### src/rtl/truth_table_reader.sv
// Exhaustive evaluator for a 5-input, 1-output circuit: steps {a,b,c,d,e} through
// all 32 vectors, samples y after SETTLE cycles each and scores it against exp_tt.
module truth_table_reader #(
    parameter int unsigned SETTLE = 1
) (
    input  logic        clk,
    input  logic        rst_n,
    input  logic        start,
    input  logic [31:0] exp_tt,
    input  logic        y,
    output logic        a,
    output logic        b,
    output logic        c,
    output logic        d,
    output logic        e,
    output logic        busy,
    output logic        done,
    output logic        pass,
    output logic [31:0] tt,
    output logic [5:0]  mismatch_cnt,
    output logic [4:0]  first_bad
);

    if (SETTLE < 1 || SETTLE > 15) begin : g_bad_settle
        $error("truth_table_reader: SETTLE must be 1..15");
    end

    localparam logic [3:0] CNT_LAST = 4'(SETTLE - 1);

    typedef enum logic [1:0] {S_IDLE, S_RUN, S_DONE} state_t;

    state_t      state_q, state_d;
    logic [4:0]  idx_q, idx_d;
    logic [3:0]  cnt_q, cnt_d;
    logic [31:0] exp_q, exp_d;
    logic [31:0] tt_q, tt_d;
    logic [5:0]  mcnt_q, mcnt_d;
    logic [4:0]  fbad_q, fbad_d;
    logic [4:0]  vec;

    always_comb begin
        state_d = state_q;
        idx_d   = idx_q;
        cnt_d   = cnt_q;
        exp_d   = exp_q;
        tt_d    = tt_q;
        mcnt_d  = mcnt_q;
        fbad_d  = fbad_q;
        case (state_q)
            S_IDLE, S_DONE: begin
                if (start) begin
                    state_d = S_RUN;
                    idx_d   = '0;
                    cnt_d   = '0;
                    exp_d   = exp_tt;
                    tt_d    = '0;
                    mcnt_d  = '0;
                    fbad_d  = '0;
                end
            end
            S_RUN: begin
                if (cnt_q == CNT_LAST) begin
                    tt_d[idx_q] = y;
                    if (y != exp_q[idx_q]) begin
                        mcnt_d = mcnt_q + 6'd1;
                        // a zero count means this is the run's first mismatch
                        if (mcnt_q == '0) fbad_d = idx_q;
                    end
                    if (idx_q == 5'd31) begin
                        state_d = S_DONE;
                    end else begin
                        idx_d = idx_q + 5'd1;
                        cnt_d = '0;
                    end
                end else begin
                    cnt_d = cnt_q + 4'd1;
                end
            end
            default: state_d = S_IDLE;
        endcase
    end

    always_ff @(posedge clk or negedge rst_n) begin
        if (!rst_n) begin
            state_q <= S_IDLE;
            idx_q   <= '0;
            cnt_q   <= '0;
            exp_q   <= '0;
            tt_q    <= '0;
            mcnt_q  <= '0;
            fbad_q  <= '0;
        end else begin
            state_q <= state_d;
            idx_q   <= idx_d;
            cnt_q   <= cnt_d;
            exp_q   <= exp_d;
            tt_q    <= tt_d;
            mcnt_q  <= mcnt_d;
            fbad_q  <= fbad_d;
        end
    end

    assign vec             = (state_q == S_RUN) ? idx_q : 5'd0;
    assign {a, b, c, d, e} = vec;
    assign busy            = (state_q == S_RUN);
    assign done            = (state_q == S_DONE);
    assign pass            = done && (mcnt_q == '0);
    assign tt              = tt_q;
    assign mismatch_cnt    = mcnt_q;
    assign first_bad       = fbad_q;

endmodule

### config.mk
export PLATFORM = ihp-sg13g2
export DESIGN_NAME = truth_table_reader
export DESIGN_NICKNAME = d
export VERILOG_FILES = /design/src/rtl/truth_table_reader.sv
export SDC_FILE = /design/constraint.sdc
export NUM_CORES = 1
export LEC_CHECK = 0
export ABC_AREA = 0
export BUFFER_PORTS_ARGS = -buffer_cell sg13g2_buf_2
export CORE_UTILIZATION = 40
export CTS_CLUSTER_SIZE = 6
export DETAILED_ROUTE_END_ITERATION = 6
export PLACE_DENSITY = 0.69
export SLEW_MARGIN = 20
export SYNTH_ARGS = -nofsm -noshare
export SYNTH_HDL_FRONTEND = slang
export SYNTH_SLANG_ARGS = --single-unit
### constraint.sdc
create_clock -name clk -period 2.15 [get_ports clk]
set_input_delay 0.43 -clock clk [delete_from_list [all_inputs] [get_ports clk]]
set_output_delay 0.43 -clock clk [all_outputs]
set_load 0.05 [all_outputs]
==> flow_summary.json, run 1 <==
{
  "status": "complete, but fails checks",
  "violations": "max-fanout violations",
  "ioPinCount": 87,
  "max_slew.worst_pin.slew_ps": 344,
  "portBuffers": 86,
  "cts.repair.resized": 0,
  "die_h_um": 173,
  "wl_mm": 15.3,
  "dp.cells": 507,
  "p_int_w": 0.00415,
  "drv_fanout": 1,
  "drv_cap": 0,
  "final_max_slew_viol_count": 0,
  "switching_power_w": 0.00167,
  "cp_max_fo": 5,
  "final_net_count": 562,
  "switching_share": 0.287,
  "wire_per_inst_um": 28.7,
  "cp_slowest_stage_delay_ps": 310,
  "insertion_delay_ps": 330,
  "path_buf_inv": 1,
  "htree_num_levels": 4,
  "taps": 0,
  "layout_setup_ws_ps": 159,
  "antenna_found_initial": 0,
  "cts_root_buffer": "buf_4",
  "gr-total-overflow": 0,
  "fin_crit_ps": 1990,
  "die-width_um": 173,
  "setup_violations": 0,
  "critPathCaptureType": "flip-flop",
  "crit_path_top_delay_cell": "dfrbpq_1",
  "cpMostUsedCell": "mux2_1",
  "cts_tree": "built",
  "grt_pass1_vias": 3519,
  "fin_skew_ps": 3.86,
  "grt_setup_unrepaired": "no",
  "row_count": 36,
  "yosysUniqueCellTypes": 29,
  "seq_power_share": 0.540,
  "finalCritPeriodShare": 0.926,
  "area_growth_pct": 17.7,
  "yosys-top-cells-area": "dfrbpq_1 55%, mux2_1 9.3%, o21ai_1 8.7%, a21oi_1 4.4%, mux4_1 4.0%",
  "dp_slack_ps": 169,
  "p_comb_frac": 0.290,
  "num_vias": 3350,
  "ys_seq_area_frac": 0.553,
  "fmax_ghz": 0.502,
  "drtPass1Iterations": 4,
  "grtUsageTotal": 0.0698,
  "cts_made_buffers": 17,
  "worstPathArrival_ps": 2210,
  "grt_start_max_net_pins": 17,
  "drtIter0Drc": 167,
  "antennaDiodeCount": 0,
  "yosys-top-cells-count": "86 x dfrbpq_1, 73 x o21ai_1, 39 x mux2_1",
  "fill_cells": 1086,
  "final.hold.worst_slack_ps": 267,
  "clkPwrFrac": 0.170,
  "drive_gt1_frac": 0.193,
  "final_cells": 534,
  "yosys_warnings": 1,
  "path_delay_family": "multiplexers",
  "powerDensity_nw_per_um2": 649,
  "die-area_um2": 29900,
  "initial_utilization": 0.408,
  "maxSlewHeadroom": 0.863,
  "postCtsHoldBufs": 0,
  "hold_viol_final": 0,
  "route.detailed.drc": 0,
  "cp-start-kind": "flip-flop",
  "syn_area_um2": 7620,
  "worstPathRequired_ps": 2370,
  "yosysTopAreaCellShare": 0.553,
  "ys_ff_latch": 86,
  "clk_pin_slew_worst_paths_ps": 40,
  "grt_pass1_wl_mm": 24.0,
  "vias_per_cell": 6.27,
  "avgSynthCellArea_um2": 19.2,
  "netlist_instances": 397,
  "synth_ff_type": "dfrbpq_1",
  "syn_nets": 433,
  "place_congestion": 0.522,
  "postRouteAntennaNets": 0,
  "finalSetupTns_ps": 0,
  "path_cells": "buf_1 > mux4_1 > mux2_1 > a221oi_1 > nand3_1 > or4_1 > mux2_1",
  "critical_path_class": "flip-flop to flip-flop",
  "postCtsSetupRepairBufs": 0,
  "cts_buffer_depth": 2,
  "hp-class": "input pin to flip-flop",
  "clock-sinks": 86,
  "coreArea_um2": 18700,
  "synth.most_common_cell": "dfrbpq_1",
  "yosysTopAreaCell": "dfrbpq_1",
  "power.leakage_nw": 659,
  "peakVddDrop_mv": 10.6,
  "place.detailed.hpwl_mm": 12.0
}
[path summary, 6_finish.rpt]
kind                          start      endpoint  slack (ps)  depth (start not counted)
setup / recovery           idx_q[1]  first_bad[4]         160                          7
hold / removal                start    state_q[1]         270                          2
setup reg to reg           idx_q[1]  first_bad[4]         160                          7
hold reg to reg              tt[10]        tt[10]         290                          2
max in group asynchronous     rst_n        tt[25]        1320                          3
min in group asynchronous     rst_n      exp_q[9]         320                          1
[cells in the final DEF, fill, tap and decap left out, types with 4 or more instances in the layout]
cell,synthesis,layout
xor2_1,4,4
buf_8,0,16
dfrbpq_1,86,86
inv_1,6,16
and2_1,21,21
nand3_1,16,16
a21oi_1,37,37
mux2_1,39,39
buf_2,3,86
nand2b_1,11,11
buf_1,24,53
o21ai_1,73,73
nor2b_1,5,5
nand2_1,21,21
nor2_1,18,18
mux4_1,8,8
nand4_1,6,6
[power by group through the flow]
stage	Sequential, W	Clock [W]	Combinational (W)
final	0.00314	0.000991	0.00169
after CTS	0.00315	0.00100	0.00169
after global placement	0.00317	0	0.00164
after global routing	0.00320	0.00107	0.00182
after detailed placement	0.00317	0	0.00167
after floorplan	0.00333	0	0.00102
[layout make-up]
| cell class | count | area, µm² | share of cell area |
|---|---|---|---|
| timing repair buffer | 139 | 1160 | 0.130 |
| multi-input combinational | 276 | 3110 | 0.347 |
| clock inverter | 10 | 54.4 | 0.00607 |
| clock buffer | 17 | 392 | 0.0437 |
| inverter | 6 | 32.7 | 0.00364 |
| sequential | 86 | 4210 | 0.470 |
[layer usage]
layer	vias up	global-route usage	wire, µm
Metal5	-	0	0
Metal3	56	0.122	7530
Metal1	1755	-	-
Metal4	0	0	236
Metal2	1539	0.161	7540
[metrics by stage]
step	total power (W)	utilization	instance area (µm²)
after floorplan	0.00435	-	7620
after global placement	0.00481	0.456	8520
final	0.00582	0.480	8960
after global routing	0.00609	0.480	8960
after detailed placement	0.00485	0.456	8520
after CTS	0.00584	0.480	8960
[cells by family after synthesis]
logic type             after synthesis  share of synthesized area
AND/OR/NAND/NOR                    111                      0.130
AO/OA/AOI/OAI                      113                      0.136
flip-flops                          86                      0.553
XOR/XNOR                             5                    0.00953
multiplexers                        47                      0.133
buffers and inverters               35                     0.0386
[state kept, by name (all words and copies together), names as in the netlist]
register	flops
tt	32
state_q	2
idx_q	5
first_bad	5
mismatch_cnt	6
exp_q	32
cnt_q	4
(Power assumes the default switching activity.)
==> run 2, diff against run 1 <==
CORE_MARGIN = 20   (was not set)
SETUP_SLACK_MARGIN = 0.2   (was not set)
==> run 2 against run 1 <==
The flow still finishes with violations (max-fanout violations). Critical path type is now flip-flop to primary output. Clock power rose by 0.5%. Total power is 0.40% higher. Die area grew 5.9%. Via count grew 4.1%.
==> flow_summary.json, run 2 (synthesized netlist as in run 1, its figures left out) <==
{
  "status": "complete, but fails checks",
  "violations": "max-fanout violations",
  "wire_per_inst_um": 30.4,
  "reg2reg_to": "first_bad[4]",
  "rrSetupSlack_ps": 350,
  "cts_made_buffers": 17,
  "setup_violations": 0,
  "ff_latch_area_um2": 4210,
  "worstPathArrival_ps": 1370,
  "peakVddDrop_mv": 9.41,
  "cp-start-kind": "flip-flop",
  "insertion_delay_ps": 340,
  "grt_start_max_net_pins": 17,
  "die_h_um": 178,
  "grt_pass1_vias": 3521,
  "multi_input_comb_area_um2": 3110,
  "grtUsageTotal": 0.0693,
  "most-common-layout-cells": "87 x buf_2, 86 x dfrbpq_1, 73 x o21ai_1",
  "postRouteAntennaNets": 0,
  "final_util": 0.491,
  "portBuffers": 86,
  "die-width_um": 178,
  "r2r_start": "idx_q[1]",
  "whs_endpoint": "state_q[1]",
  "wl_metal2_mm": 8.05,
  "place.detailed.hpwl_mm": 12.6,
  "fmax_ghz": 0.556,
  "hold_viol_final": 0,
  "wl_metal3_mm": 7.71,
  "final_net_count": 559,
  "drive_gt1_frac": 0.196,
  "critical_path_class": "flip-flop to primary output",
  "hp-class": "input pin to flip-flop",
  "num_vias": 3486,
  "row_count": 35,
  "cts.repair.resized": 0,
  "clk_pin_slew_worst_paths_ps": 30,
  "worstPathRequired_ps": 1720,
  "fin_skew_ps": 6.65,
  "drv_fanout": 1,
  "cts_tree": "built",
  "vias_per_cell": 6.56,
  "routed-wl-metal4_um": 364,
  "htree_num_levels": 4,
  "wl_mm": 16.1,
  "antennaDiodeCount": 0,
  "drtIter0Drc": 124,
  "place_congestion": 0.539,
  "min_path_cells": 2,
  "fin_crit_ps": 1800,
  "coreArea_um2": 18200,
  "final_max_slew_viol_count": 0,
  "route.detailed.drc": 0,
  "taps": 0,
  "cts_root_buffer": "buf_4",
  "cts_buffer_depth": 2,
  "max_slew.worst_pin.slew_ps": 358,
  "area_growth_pct": 17.5,
  "initial_utilization": 0.418,
  "cp_max_fo": 6,
  "power.leakage_nw": 627,
  "antenna_found_initial": 0,
  "maxSlewHeadroom": 0.857,
  "ioPinCount": 87,
  "critPathCaptureType": "primary output",
  "die-area_um2": 31700,
  "finalSetupTns_ps": 0,
  "postCtsSetupRepairBufs": 0,
  "powerDensity_nw_per_um2": 653,
  "grt_setup_unrepaired": "no",
  "finalCritPeriodShare": 0.836,
  "grt_pass1_wl_mm": 24.4,
  "r2r_cells": 7,
  "drtPass1Iterations": 4,
  "postCtsHoldBufs": 0,
  "hold_path.startpoint": "start",
  "final_common_cell": "buf_2",
  "drv_cap": 0,
  "gr-total-overflow": 0,
  "clock-sinks": 86,
  "fill_cells": 1072
}
==> run 2: how the worst max path moves through the flow <==
stage                         to            start
finish                         e         idx_q[0]
global route                   e         idx_q[0]
CTS                 first_bad[4]         idx_q[1]
detailed placement  first_bad[4]         idx_q[1]
global placement    first_bad[3]         idx_q[1]
floorplan                   pass  mismatch_cnt[0]
==> run 2: per-stage QoR <==
step / worst slack, ps / instances / hold slack, ps / instance area, µm² / total power, W
finish: 353 / 531 / 273 / 8940 / 0.00584
global route: 250 / 531 / 251 / 8940 / 0.00609
CTS: 276 / 531 / 265 / 8940 / 0.00586
detailed placement: 271 / 504 / 284 / 8500 / 0.00486
global placement: 343 / 504 / 287 / 8500 / 0.00481
floorplan: 489 / 397 / 299 / 7620 / 0.00435
==> run 2: report_power, final <==
part | internal (W) | switching [W]
clock | 0.000575 | 0.000420
combinational | 0.000682 | 0.00101
sequential | 0.00289 | 0.000267
==> run 2: worst max-delay path: stages (launching register included) <==
cell	delay, ps
dfrbpq_1	250
buf_1	170
buf_1	150
buf_1	180
and2_1	120
buf_2	150
==> run 2: area by class of cell <==
cell class	count	area share
clock buffer	17	0.0438
clock inverter	10	0.00609
inverter	6	0.00365
multi-input combinational	276	0.347
sequential	86	0.471
timing repair buffer	136	0.128
==> run 2: layer usage <==
| metal | share of wire | GRT usage | vias up |
|---|---|---|---|
| Metal1 | - | - | 1752 |
| Metal2 | 0.50 | 0.164 | 1649 |
| Metal3 | 0.48 | 0.118 | 82 |
| Metal4 | 0.023 | 0 | 3 |
| Metal5 | 0.00099 | 0 | - |
==> run 3, diff against run 2 <==
clock period = 1.9 ns   (was 2.15 ns; I/O delays follow)
==> run 3 against run 2 <==
Global-route usage down 0.24 points. Non-clock buffer count grew 11. Final area is 1.6% higher. The flow still finishes with violations (max-fanout violations). Worst setup slack got worse by 55 ps. Clock skew rose by 2.7 ps.
==> flow_summary.json, run 3 (synthesized netlist as in run 1, its figures left out) <==
{
  "htree_num_levels": 4,
  "fin_crit_ps": 1600,
  "critical_path_class": "flip-flop to flip-flop",
  "vias_per_cell": 6.33,
  "drtIter0Drc": 143,
  "finalCritPeriodShare": 0.843,
  "grt_pass1_wl_mm": 23.7,
  "clock-sinks": 86,
  "worstPathArrival_ps": 1820,
  "antenna_found_initial": 0,
  "area_growth_pct": 19.3,
  "wire_per_inst_um": 28.9,
  "maxSlewHeadroom": 0.860,
  "clk_pin_slew_worst_paths_ps": 30,
  "wl_mm": 15.6,
  "cp-start-kind": "flip-flop",
  "initial_utilization": 0.418,
  "p_total_w": 0.00665,
  "drv_cap": 0,
  "layout_setup_ws_ps": 297,
  "drtPass1Iterations": 6,
  "antennaDiodeCount": 0,
  "final.hold.worst_slack_ps": 221,
  "postRouteAntennaNets": 0,
  "fmax_ghz": 0.624,
  "wl_metal2_mm": 7.58,
  "setup_violations": 0,
  "cts_made_buffers": 17,
  "final_max_slew_viol_count": 0,
  "die-width_um": 178,
  "portBuffers": 86,
  "power.leakage_nw": 626,
  "use_metal2": 0.149,
  "grt_pass1_vias": 3610,
  "drv_fanout": 1,
  "metal4_usage": 0.000576,
  "insertion_delay_ps": 340,
  "max_slew.worst_pin.slew_ps": 350,
  "final_net_count": 570,
  "taps": 0,
  "drive_gt1_frac": 0.216,
  "critPathCaptureType": "flip-flop",
  "num_vias": 3430,
  "status": "complete, but fails checks",
  "die-area_um2": 31700,
  "routed-wl-metal4_um": 312,
  "row_count": 35,
  "most-common-layout-cells": "92 x buf_2, 85 x dfrbpq_1, 73 x o21ai_1",
  "dp_slack_ps": 197,
  "final_util": 0.498,
  "place_congestion": 0.539,
  "cts_root_buffer": "buf_4",
  "worstPathRequired_ps": 2120,
  "grt_start_max_net_pins": 17,
  "route.detailed.drc": 0,
  "grtUsageTotal": 0.0669,
  "peakVddDrop_mv": 7.17,
  "die_h_um": 178,
  "place.detailed.hpwl_mm": 12.4,
  "metal3_usage": 0.121,
  "violations": "max-fanout violations",
  "powerDensity_nw_per_um2": 732,
  "gr-total-overflow": 0,
  "wl_metal3_mm": 7.72,
  "hp-class": "input pin to flip-flop",
  "ioPinCount": 87,
  "finalSetupTns_ps": 0,
  "cts_buffer_depth": 2,
  "cts_tree": "built",
  "coreArea_um2": 18200,
  "hold_viol_final": 0,
  "fin_skew_ps": 9.32,
  "top_usage_layer": "Metal2",
  "final_common_cell": "buf_2",
  "grt_setup_unrepaired": "yes",
  "cp_max_fo": 5
}
run 3: area by class of cell:
cell class,count,area [µm²]
Fill cell,1032,9140
Sequential cell,86,4210
Multi-Input combinational cell,276,3130
Timing Repair Buffer,147,1260
Clock buffer,17,392
Clock inverter,10,54.4
Inverter,6,34.5
run 3: metal layers:
metal,share of wire,vias up
Metal5,0.0013,-
Metal4,0.020,2
Metal3,0.49,63
Metal2,0.48,1587
Metal1,-,1778
run 3: worst paths after layout:
kind	from	to	slack, ps	cells past startpoint
max	idx_q[1]	first_bad[1]	300	9
min	start	state_q[1]	220	2
max reg2reg	idx_q[1]	first_bad[1]	300	9
min reg2reg	tt[26]	tt[26]	290	2
max in group asynchronous	rst_n	exp_q[28]	1110	3
min in group asynchronous	rst_n	exp_q[3]	290	1
run 3: worst max-delay path, stage by stage, from the launching register on:
cell	delay (ps)
dfrbpq_2	190
buf_8	80
mux4_1	220
nand2b_1	50
nand4_1	170
a221oi_1	220
nand3_1	150
or4_1	190
buf_4	100
mux2_1	130
run 3: power breakdown:
group          internal, W  switching [W]
Combinational     0.000818        0.00117
Clock             0.000650       0.000462
Sequential         0.00327       0.000274
run 3: through the flow:
step / instance area (µm²) / std cells
final: 9080 / 542
after global routing: 9080 / 542
after CTS: 9030 / 541
after detailed placement: 8570 / 513
after global placement: 8570 / 513
after floorplan: 7620 / 397
run 3: timing repair:
item                       4_1_cts  5_1_grt
setup buffers                    1        1
gates cloned                     0        0
resized for setup                2       11
setup endpoints to repair        6       42
hold buffers                     0        0
pin swaps                        1        4
